==> config.mk <==
export PLATFORM = ihp-sg13g2
export DESIGN_NAME = i2s_frame_gen_flat
export DESIGN_NICKNAME = d
export VERILOG_FILES = /design/src/rtl/i2s_pkg.sv /design/src/rtl/i2s_frame_gen_if.sv /design/src/rtl/i2s_sclk_div.sv /design/src/rtl/i2s_frame_gen.sv /design/src/flat_wrapper.sv
export SDC_FILE = /design/constraint.sdc
export NUM_CORES = 1
export LEC_CHECK = 0
export BUFFER_PORTS_ARGS = -buffer_cell sg13g2_buf_2
export CAP_MARGIN = 20
export CORE_AREA = 18 18 81 84
export CTS_BUF_LIST = sg13g2_buf_8 sg13g2_buf_16
export CTS_CLUSTER_DIAMETER = 150
export CTS_CLUSTER_SIZE = 4
export DETAILED_ROUTE_END_ITERATION = 6
export DIE_AREA = 0 0 99 102
export GPL_TIMING_DRIVEN = 0
export SETUP_SLACK_MARGIN = 0.15
export SLEW_MARGIN = 20
export SYNTH_ARGS = -nofsm -noshare
export SYNTH_HDL_FRONTEND = slang
export SYNTH_SLANG_ARGS = --single-unit
==> constraint.sdc <==
create_clock -name i_clk_12_288 -period 1.2 [get_ports i_clk_12_288]
set_input_delay 0.24 -clock i_clk_12_288 [delete_from_list [all_inputs] [get_ports i_clk_12_288]]
set_output_delay 0.24 -clock i_clk_12_288 [all_outputs]
set_load 0.02 [all_outputs]
==> src/rtl/i2s_pkg.sv <==
// Shared I2S constants and the frame generator state type.
package i2s_pkg;

  localparam int I2S_DATA_BIT  = 24;
  localparam int I2S_SLOT_BITS = 32;
  localparam int I2S_SCLK_DIV  = 4;

  typedef enum logic [1:0] {
    IDLE = 2'd0,
    RUN  = 2'd1,
    STOP = 2'd2
  } i2s_fg_state_t;

endpackage

==> src/rtl/i2s_frame_gen_if.sv <==
// Control and timing bundle between the frame generator and its consumers (i2s_tx).
interface i2s_frame_gen_if import i2s_pkg::*; #(
  parameter int DATA_BIT = I2S_DATA_BIT
);
  localparam int CW = $clog2(DATA_BIT);

  logic          i_enable;
  logic          o_sclk;
  logic          o_lrclk;
  logic          o_sclk_fall;
  logic [CW-1:0] o_count;
  logic          o_count_valid;
  logic          o_count_lrclk;
  logic          o_finish;
  logic          o_running;

  modport master (
    input  i_enable,
    output o_sclk, o_lrclk, o_sclk_fall, o_count, o_count_valid,
           o_count_lrclk, o_finish, o_running
  );

  modport slave (
    output i_enable,
    input  o_sclk, o_lrclk, o_sclk_fall, o_count, o_count_valid,
           o_count_lrclk, o_finish, o_running
  );
endinterface

==> src/rtl/i2s_sclk_div.sv <==
// Master-clock phase counter producing the registered bit clock and its falling-edge strobe.
module i2s_sclk_div #(
  parameter int SCLK_DIV = 4
) (
  input  logic i_clk,
  input  logic i_rst_n,
  input  logic i_clear,
  output logic o_sclk,
  output logic o_sclk_fall,
  output logic o_wrap,
  output logic o_fall_next
);
  localparam int            DW       = $clog2(SCLK_DIV);
  localparam logic [DW-1:0] DIV_LAST = DW'(SCLK_DIV - 1);
  localparam logic [DW-1:0] DIV_HALF = DW'(SCLK_DIV / 2);

  logic [DW-1:0] r_div_cnt;
  logic [DW-1:0] w_div_nxt;

  always_comb begin
    w_div_nxt = '0;
    if (!i_clear && (r_div_cnt != DIV_LAST)) w_div_nxt = r_div_cnt + DW'(1);
  end

  // o_wrap: the phase wraps on this edge; o_fall_next: the next cycle is the wrap cycle
  assign o_wrap      = !i_clear && (r_div_cnt == DIV_LAST);
  assign o_fall_next = !i_clear && (w_div_nxt == DIV_LAST);

  always_ff @(posedge i_clk or negedge i_rst_n) begin
    if (!i_rst_n) begin
      r_div_cnt   <= '0;
      o_sclk      <= 1'b0;
      o_sclk_fall <= 1'b0;
    end else begin
      r_div_cnt   <= w_div_nxt;
      o_sclk      <= !i_clear && (w_div_nxt >= DIV_HALF);
      o_sclk_fall <= o_fall_next;
    end
  end
endmodule

==> src/rtl/i2s_frame_gen.sv <==
// I2S frame sequencer: run/stop FSM, slot bit counter, word select and data-bit decode.
module i2s_frame_gen import i2s_pkg::*; #(
  parameter int SCLK_DIV  = I2S_SCLK_DIV,
  parameter int SLOT_BITS = I2S_SLOT_BITS,
  parameter int DATA_BIT  = I2S_DATA_BIT
) (
  input  logic             i_clk_12_288,
  input  logic             i_reset_n,
  i2s_frame_gen_if.master  fg_if
);
  localparam int            BW       = $clog2(SLOT_BITS);
  localparam int            CW       = $clog2(DATA_BIT);
  localparam logic [BW-1:0] BIT_LAST = BW'(SLOT_BITS - 1);
  localparam logic [BW-1:0] DATA_HI  = BW'(DATA_BIT);

  i2s_fg_state_t r_state, w_state_nxt;
  logic [BW-1:0] r_bit_cnt, w_bit_nxt;
  logic          r_lrclk, w_lrclk_nxt;
  logic          w_clear, w_wrap, w_fall_next, w_sclk, w_sclk_fall;
  logic          w_valid_nxt, w_finish_nxt;
  logic [CW-1:0] w_count_nxt;
  logic [CW-1:0] r_count;
  logic          r_count_valid, r_count_lrclk, r_finish, r_running;

  assign w_clear = (r_state == IDLE);

  i2s_sclk_div #(.SCLK_DIV(SCLK_DIV)) u_sclk_div (
    .i_clk       (i_clk_12_288),
    .i_rst_n     (i_reset_n),
    .i_clear     (w_clear),
    .o_sclk      (w_sclk),
    .o_sclk_fall (w_sclk_fall),
    .o_wrap      (w_wrap),
    .o_fall_next (w_fall_next)
  );

  // STOP only leaves to IDLE on the frame-end cycle, so frames are never cut short
  always_comb begin
    w_state_nxt = r_state;
    case (r_state)
      IDLE:    if (fg_if.i_enable) w_state_nxt = RUN;
      RUN:     if (!fg_if.i_enable) w_state_nxt = STOP;
      STOP:    if (fg_if.i_enable) w_state_nxt = RUN;
               else if (r_finish) w_state_nxt = IDLE;
      default: w_state_nxt = IDLE;
    endcase
  end

  always_comb begin
    w_bit_nxt   = r_bit_cnt;
    w_lrclk_nxt = r_lrclk;
    if (w_clear) begin
      w_bit_nxt   = '0;
      w_lrclk_nxt = 1'b0;
    end else if (w_wrap) begin
      if (r_bit_cnt == BIT_LAST) begin
        w_bit_nxt   = '0;
        w_lrclk_nxt = !r_lrclk;
      end else begin
        w_bit_nxt = r_bit_cnt + BW'(1);
      end
    end
  end

  // Decode from next-state values so every output is a plain flop
  always_comb begin
    w_valid_nxt  = (w_bit_nxt != '0) && (w_bit_nxt <= DATA_HI);
    w_count_nxt  = w_valid_nxt ? CW'(DATA_HI - w_bit_nxt) : '0;
    w_finish_nxt = (w_state_nxt != IDLE) && w_lrclk_nxt &&
                   (w_bit_nxt == BIT_LAST) && w_fall_next;
  end

  always_ff @(posedge i_clk_12_288 or negedge i_reset_n) begin
    if (!i_reset_n) begin
      r_state       <= IDLE;
      r_bit_cnt     <= '0;
      r_lrclk       <= 1'b0;
      r_count       <= '0;
      r_count_valid <= 1'b0;
      r_count_lrclk <= 1'b0;
      r_finish      <= 1'b0;
      r_running     <= 1'b0;
    end else begin
      r_state       <= w_state_nxt;
      r_bit_cnt     <= w_bit_nxt;
      r_lrclk       <= w_lrclk_nxt;
      r_count       <= w_count_nxt;
      r_count_valid <= w_valid_nxt;
      r_count_lrclk <= w_lrclk_nxt;
      r_finish      <= w_finish_nxt;
      r_running     <= (w_state_nxt != IDLE);
    end
  end

  assign fg_if.o_sclk        = w_sclk;
  assign fg_if.o_sclk_fall   = w_sclk_fall;
  assign fg_if.o_lrclk       = r_lrclk;
  assign fg_if.o_count       = r_count;
  assign fg_if.o_count_valid = r_count_valid;
  assign fg_if.o_count_lrclk = r_count_lrclk;
  assign fg_if.o_finish      = r_finish;
  assign fg_if.o_running     = r_running;
endmodule

==> src/flat_wrapper.sv <==
// flat-port wrapper written by rule: the top's interface ports become plain ports
module i2s_frame_gen_flat import i2s_pkg::*;
#(
  parameter int SCLK_DIV  = I2S_SCLK_DIV,
  parameter int SLOT_BITS = I2S_SLOT_BITS,
  parameter int DATA_BIT  = I2S_DATA_BIT
)
  (i_clk_12_288, i_reset_n, fg_if_i_enable, fg_if_o_sclk, fg_if_o_lrclk, fg_if_o_sclk_fall, fg_if_o_count, fg_if_o_count_valid, fg_if_o_count_lrclk, fg_if_o_finish, fg_if_o_running);
  i2s_frame_gen_if #(.DATA_BIT(DATA_BIT)) fg_if_i ();
  input  logic i_clk_12_288;
  input  logic i_reset_n;
  input wire logic [$bits(fg_if_i.i_enable)-1:0] fg_if_i_enable;
  output wire logic [$bits(fg_if_i.o_sclk)-1:0] fg_if_o_sclk;
  output wire logic [$bits(fg_if_i.o_lrclk)-1:0] fg_if_o_lrclk;
  output wire logic [$bits(fg_if_i.o_sclk_fall)-1:0] fg_if_o_sclk_fall;
  output wire logic [$bits(fg_if_i.o_count)-1:0] fg_if_o_count;
  output wire logic [$bits(fg_if_i.o_count_valid)-1:0] fg_if_o_count_valid;
  output wire logic [$bits(fg_if_i.o_count_lrclk)-1:0] fg_if_o_count_lrclk;
  output wire logic [$bits(fg_if_i.o_finish)-1:0] fg_if_o_finish;
  output wire logic [$bits(fg_if_i.o_running)-1:0] fg_if_o_running;
  assign fg_if_i.i_enable = fg_if_i_enable;
  assign fg_if_o_sclk = fg_if_i.o_sclk;
  assign fg_if_o_lrclk = fg_if_i.o_lrclk;
  assign fg_if_o_sclk_fall = fg_if_i.o_sclk_fall;
  assign fg_if_o_count = fg_if_i.o_count;
  assign fg_if_o_count_valid = fg_if_i.o_count_valid;
  assign fg_if_o_count_lrclk = fg_if_i.o_count_lrclk;
  assign fg_if_o_finish = fg_if_i.o_finish;
  assign fg_if_o_running = fg_if_i.o_running;
  i2s_frame_gen #(.SCLK_DIV(SCLK_DIV), .SLOT_BITS(SLOT_BITS), .DATA_BIT(DATA_BIT)) u_core (.i_clk_12_288(i_clk_12_288), .i_reset_n(i_reset_n), .fg_if(fg_if_i));
endmodule
==> results.toml <==
[logic_synthesis]
synth_top_area_frac = 0.620
syn_inst = 79
yosysWarnings = 1
yosys.area.top_type = "dfrbpq_1"
ys_top_cells_by_area = "dfrbpq_1 (62%), nor2_1 (7.7%), xnor2_1 (4.8%)"
ys_seq_area_frac = 0.620
syn-num-nets = 82
synth-seq-cells = 19
syn_area_um2 = 1500
synth.avg_cell_area_um2 = 19.0
synth_cell_types = 18

[critical_path]
crit_chain = "and2_2 -> nor4_2 -> nand3b_1 -> a21oi_1"
setup.worst_path.end = "u_core.fg_if.o_count[3]$_DFF_PN0_"
cp.arrival_ns = 0.96
rrSetupSlack_ns = 0.25
startpoint = "u_core.u_sclk_div.r_div_cnt[0]$_DFF_PN0_"
crit_buf_inv = 0
cp-end-kind = "flop"
cp_num_cells = 4
r2r_end = "u_core.fg_if.o_count[3]$_DFF_PN0_"
critPathTopFamily = "simple AND/OR/NAND/NOR gates"
criticalPathCategory = "reg -> reg"
required_ns = 1.21
rr_worst_depth = 4
crit_fanout = 6
cp_slowest_cell = "nor4_2"
start_kind = "flop"
slowest_delay_ns = 0.23
rr_startpoint = "u_core.u_sclk_div.r_div_cnt[0]$_DFF_PN0_"

[power_and_ir_drop]
pwr-share-comb = 0.127
p_leak_nw = 146
pwr-share-seq = 0.595
intPower_mw = 1.37
power.net_switching_uw = 324
p_per_area_nw_per_um2 = 955
switching_share = 0.191
clockPowerShare = 0.278
vdd_ir_drop_max_mv = 3.12

[floorplan]
dieArea_um2 = 10100
n_tap_cell = 0
die_w_um = 99
start_util = 0.374
ios = 15
core-area_um2 = 4010
fp.dieH_um = 102
num_rows = 17

[detailed_routing]
wl_metal2_um = 1350
drt_iter0_drc = 56
routed.top_layer = "Metal4"
first_pass_iters = 3
drt-wirelength-per-cell_um = 22.7
route.metal3.wl_um = 972
drt-total-wl_um = 2340
detail-route-antenna-nets = 0
routed_via_density = 5.62
drc_errors = 0
wl_metal4_um = 15
num_vias = 579

[cells_and_area]
instances_no_fill = 103
fin_nets = 107
layout_common_cells = "dfrbpq_1 (19), nor2_1 (16), buf_2 (14), buf_1 (6), nor2b_1 (6)"
mostFrequentLayoutCell = "dfrbpq_1"
area_delta_synth_final_pct = 18.6
antenna_cells = 0
drive_above_1_share = 0.204

[clock_network]
root_buffer = "buf_8"
cts_buffers = 5
cts_sinks = 19
cts_max_level = 2
cts.repair.resized = 0
hold_buffers = 0
cts_setup_buffers = 0
cts_tree = "done"
clockBufferDepth = 2
clkLatencyLatePin_ns = 0.14
clk_pin_slew_ns = 0.03

[placed_design]
port-buffer-count = 14
gp_congestion = 0.443
placedCellCount = 97
dp_hpwl_um = 1770

[grt]
grt_max_degree = 9
grt_usage = 0.0368
antenna_found_initial = 0
grt-ovfl-total = 0
grt_pass1_vias = 621
grt_pass1_wl_um = 3860

[timing]
slew_headroom = 0.887
period_needed_ns = 0.950
fin_skew_ns = 0.00148
finalSetupTns_ns = 0
drv_fanout = 0
hold_viol_final = 0
rsz0062_at_grt = "no"
slew_violations = 0
fin_crit_sh = 0.792
worstMarginPinSlew_ns = 0.284
max_freq_mhz = 1050
setup_violations = 0

[hold_path]
hp-start = "fg_if_i_enable"
hold_path_class = "in -> reg"

[run_status]
outcome = "complete, no violations"

[run]
maxCapViolations = 0
-- registers in the layout (all words and copies together) (netlist names) --
register,count
u_core.fg_if.o_count,5
u_core.fg_if.o_count_valid,1
u_core.fg_if.o_finish,1
u_core.fg_if.o_lrclk,1
u_core.fg_if.o_running,1
u_core.r_bit_cnt,5
u_core.r_state,2
u_core.u_sclk_div.o_sclk,1
u_core.u_sclk_div.o_sclk_fall,1
u_core.u_sclk_div.r_div_cnt,1
-- synthesized netlist by cell type, drive strengths merged --
library cell  count
nor2             16
mux2              1
nor2b             6
nand3b            1
nand2b            3
nor3              5
nand3             4
and2              1
a22oi             1
xnor2             5
buf               2
inv               3
nand2             3
xor2              3
a21oi             4
nor4              2
dfrbpq           19
-- logic make-up (layout without fill, tap and decap cells) --
logic type / count (synthesis) / in the layout / share of synthesized area
DFF: 19 / 19 / 0.620
AOI/OAI and AO/OA: 5 / 5 / 0.0314
xor gates and xnor gates: 8 / 8 / 0.0774
and+or+nand+nor: 41 / 41 / 0.238
buffers and inverters: 5 / 29 / 0.0206
muxes: 1 / 1 / 0.0121
-- power groups by stage --
stage                     clock network, mW  registers, mW  logic [mW]
final                                 0.472           1.01       0.216
after global routing                  0.513           1.02       0.241
after CTS                             0.480           1.01       0.222
after detailed placement                  0           1.02       0.220
after global placement                    0           1.02       0.208
after floorplan                           0           1.05       0.100
-- metal layers --
metal,up-vias,track usage
Metal5,-,0
Metal4,0,0
Metal1,321,-
Metal2,254,0.0978
Metal3,4,0.0539
-- metrics by stage --
step                      setup WS, ns  power, mW   util  cell area (µm²)  hold slack, ns
after global placement           0.299       1.22  0.406             1630           0.311
final                            0.250       1.70  0.444             1780           0.236
after detailed placement         0.269       1.24  0.413             1660           0.320
after CTS                        0.253       1.71  0.444             1780           0.239
after global routing             0.160       1.77  0.444             1780           0.242
after floorplan                  0.320       1.15      -             1500           0.290
-- worst min-delay path by stage --
| stage | end | slack, ns | cells after the start |
|---|---|---|---|
| after floorplan | u_core.r_state[0]$_DFF_PN0_ | 0.29 | 1 |
| after global placement | u_core.r_state[0]$_DFF_PN0_ | 0.31 | 1 |
| after detailed placement | u_core.r_state[0]$_DFF_PN0_ | 0.32 | 1 |
| after CTS | u_core.r_state[1]$_DFF_PN0_ | 0.24 | 2 |
| after global routing | u_core.r_state[1]$_DFF_PN0_ | 0.24 | 2 |
| final | u_core.r_state[1]$_DFF_PN0_ | 0.24 | 2 |
-- area by class of cell --
type / count / area (µm²)
Clock buffer: 5 / 118
Sequential cell: 19 / 931
Multi-Input combinational cell: 55 / 539
Clock inverter: 1 / 5.44
Inverter: 3 / 16.3
Buffer: 2 / 14.5
Fill cell: 250 / 2230
Timing Repair Buffer: 18 / 156
Power figures use the tool's default switching activity.
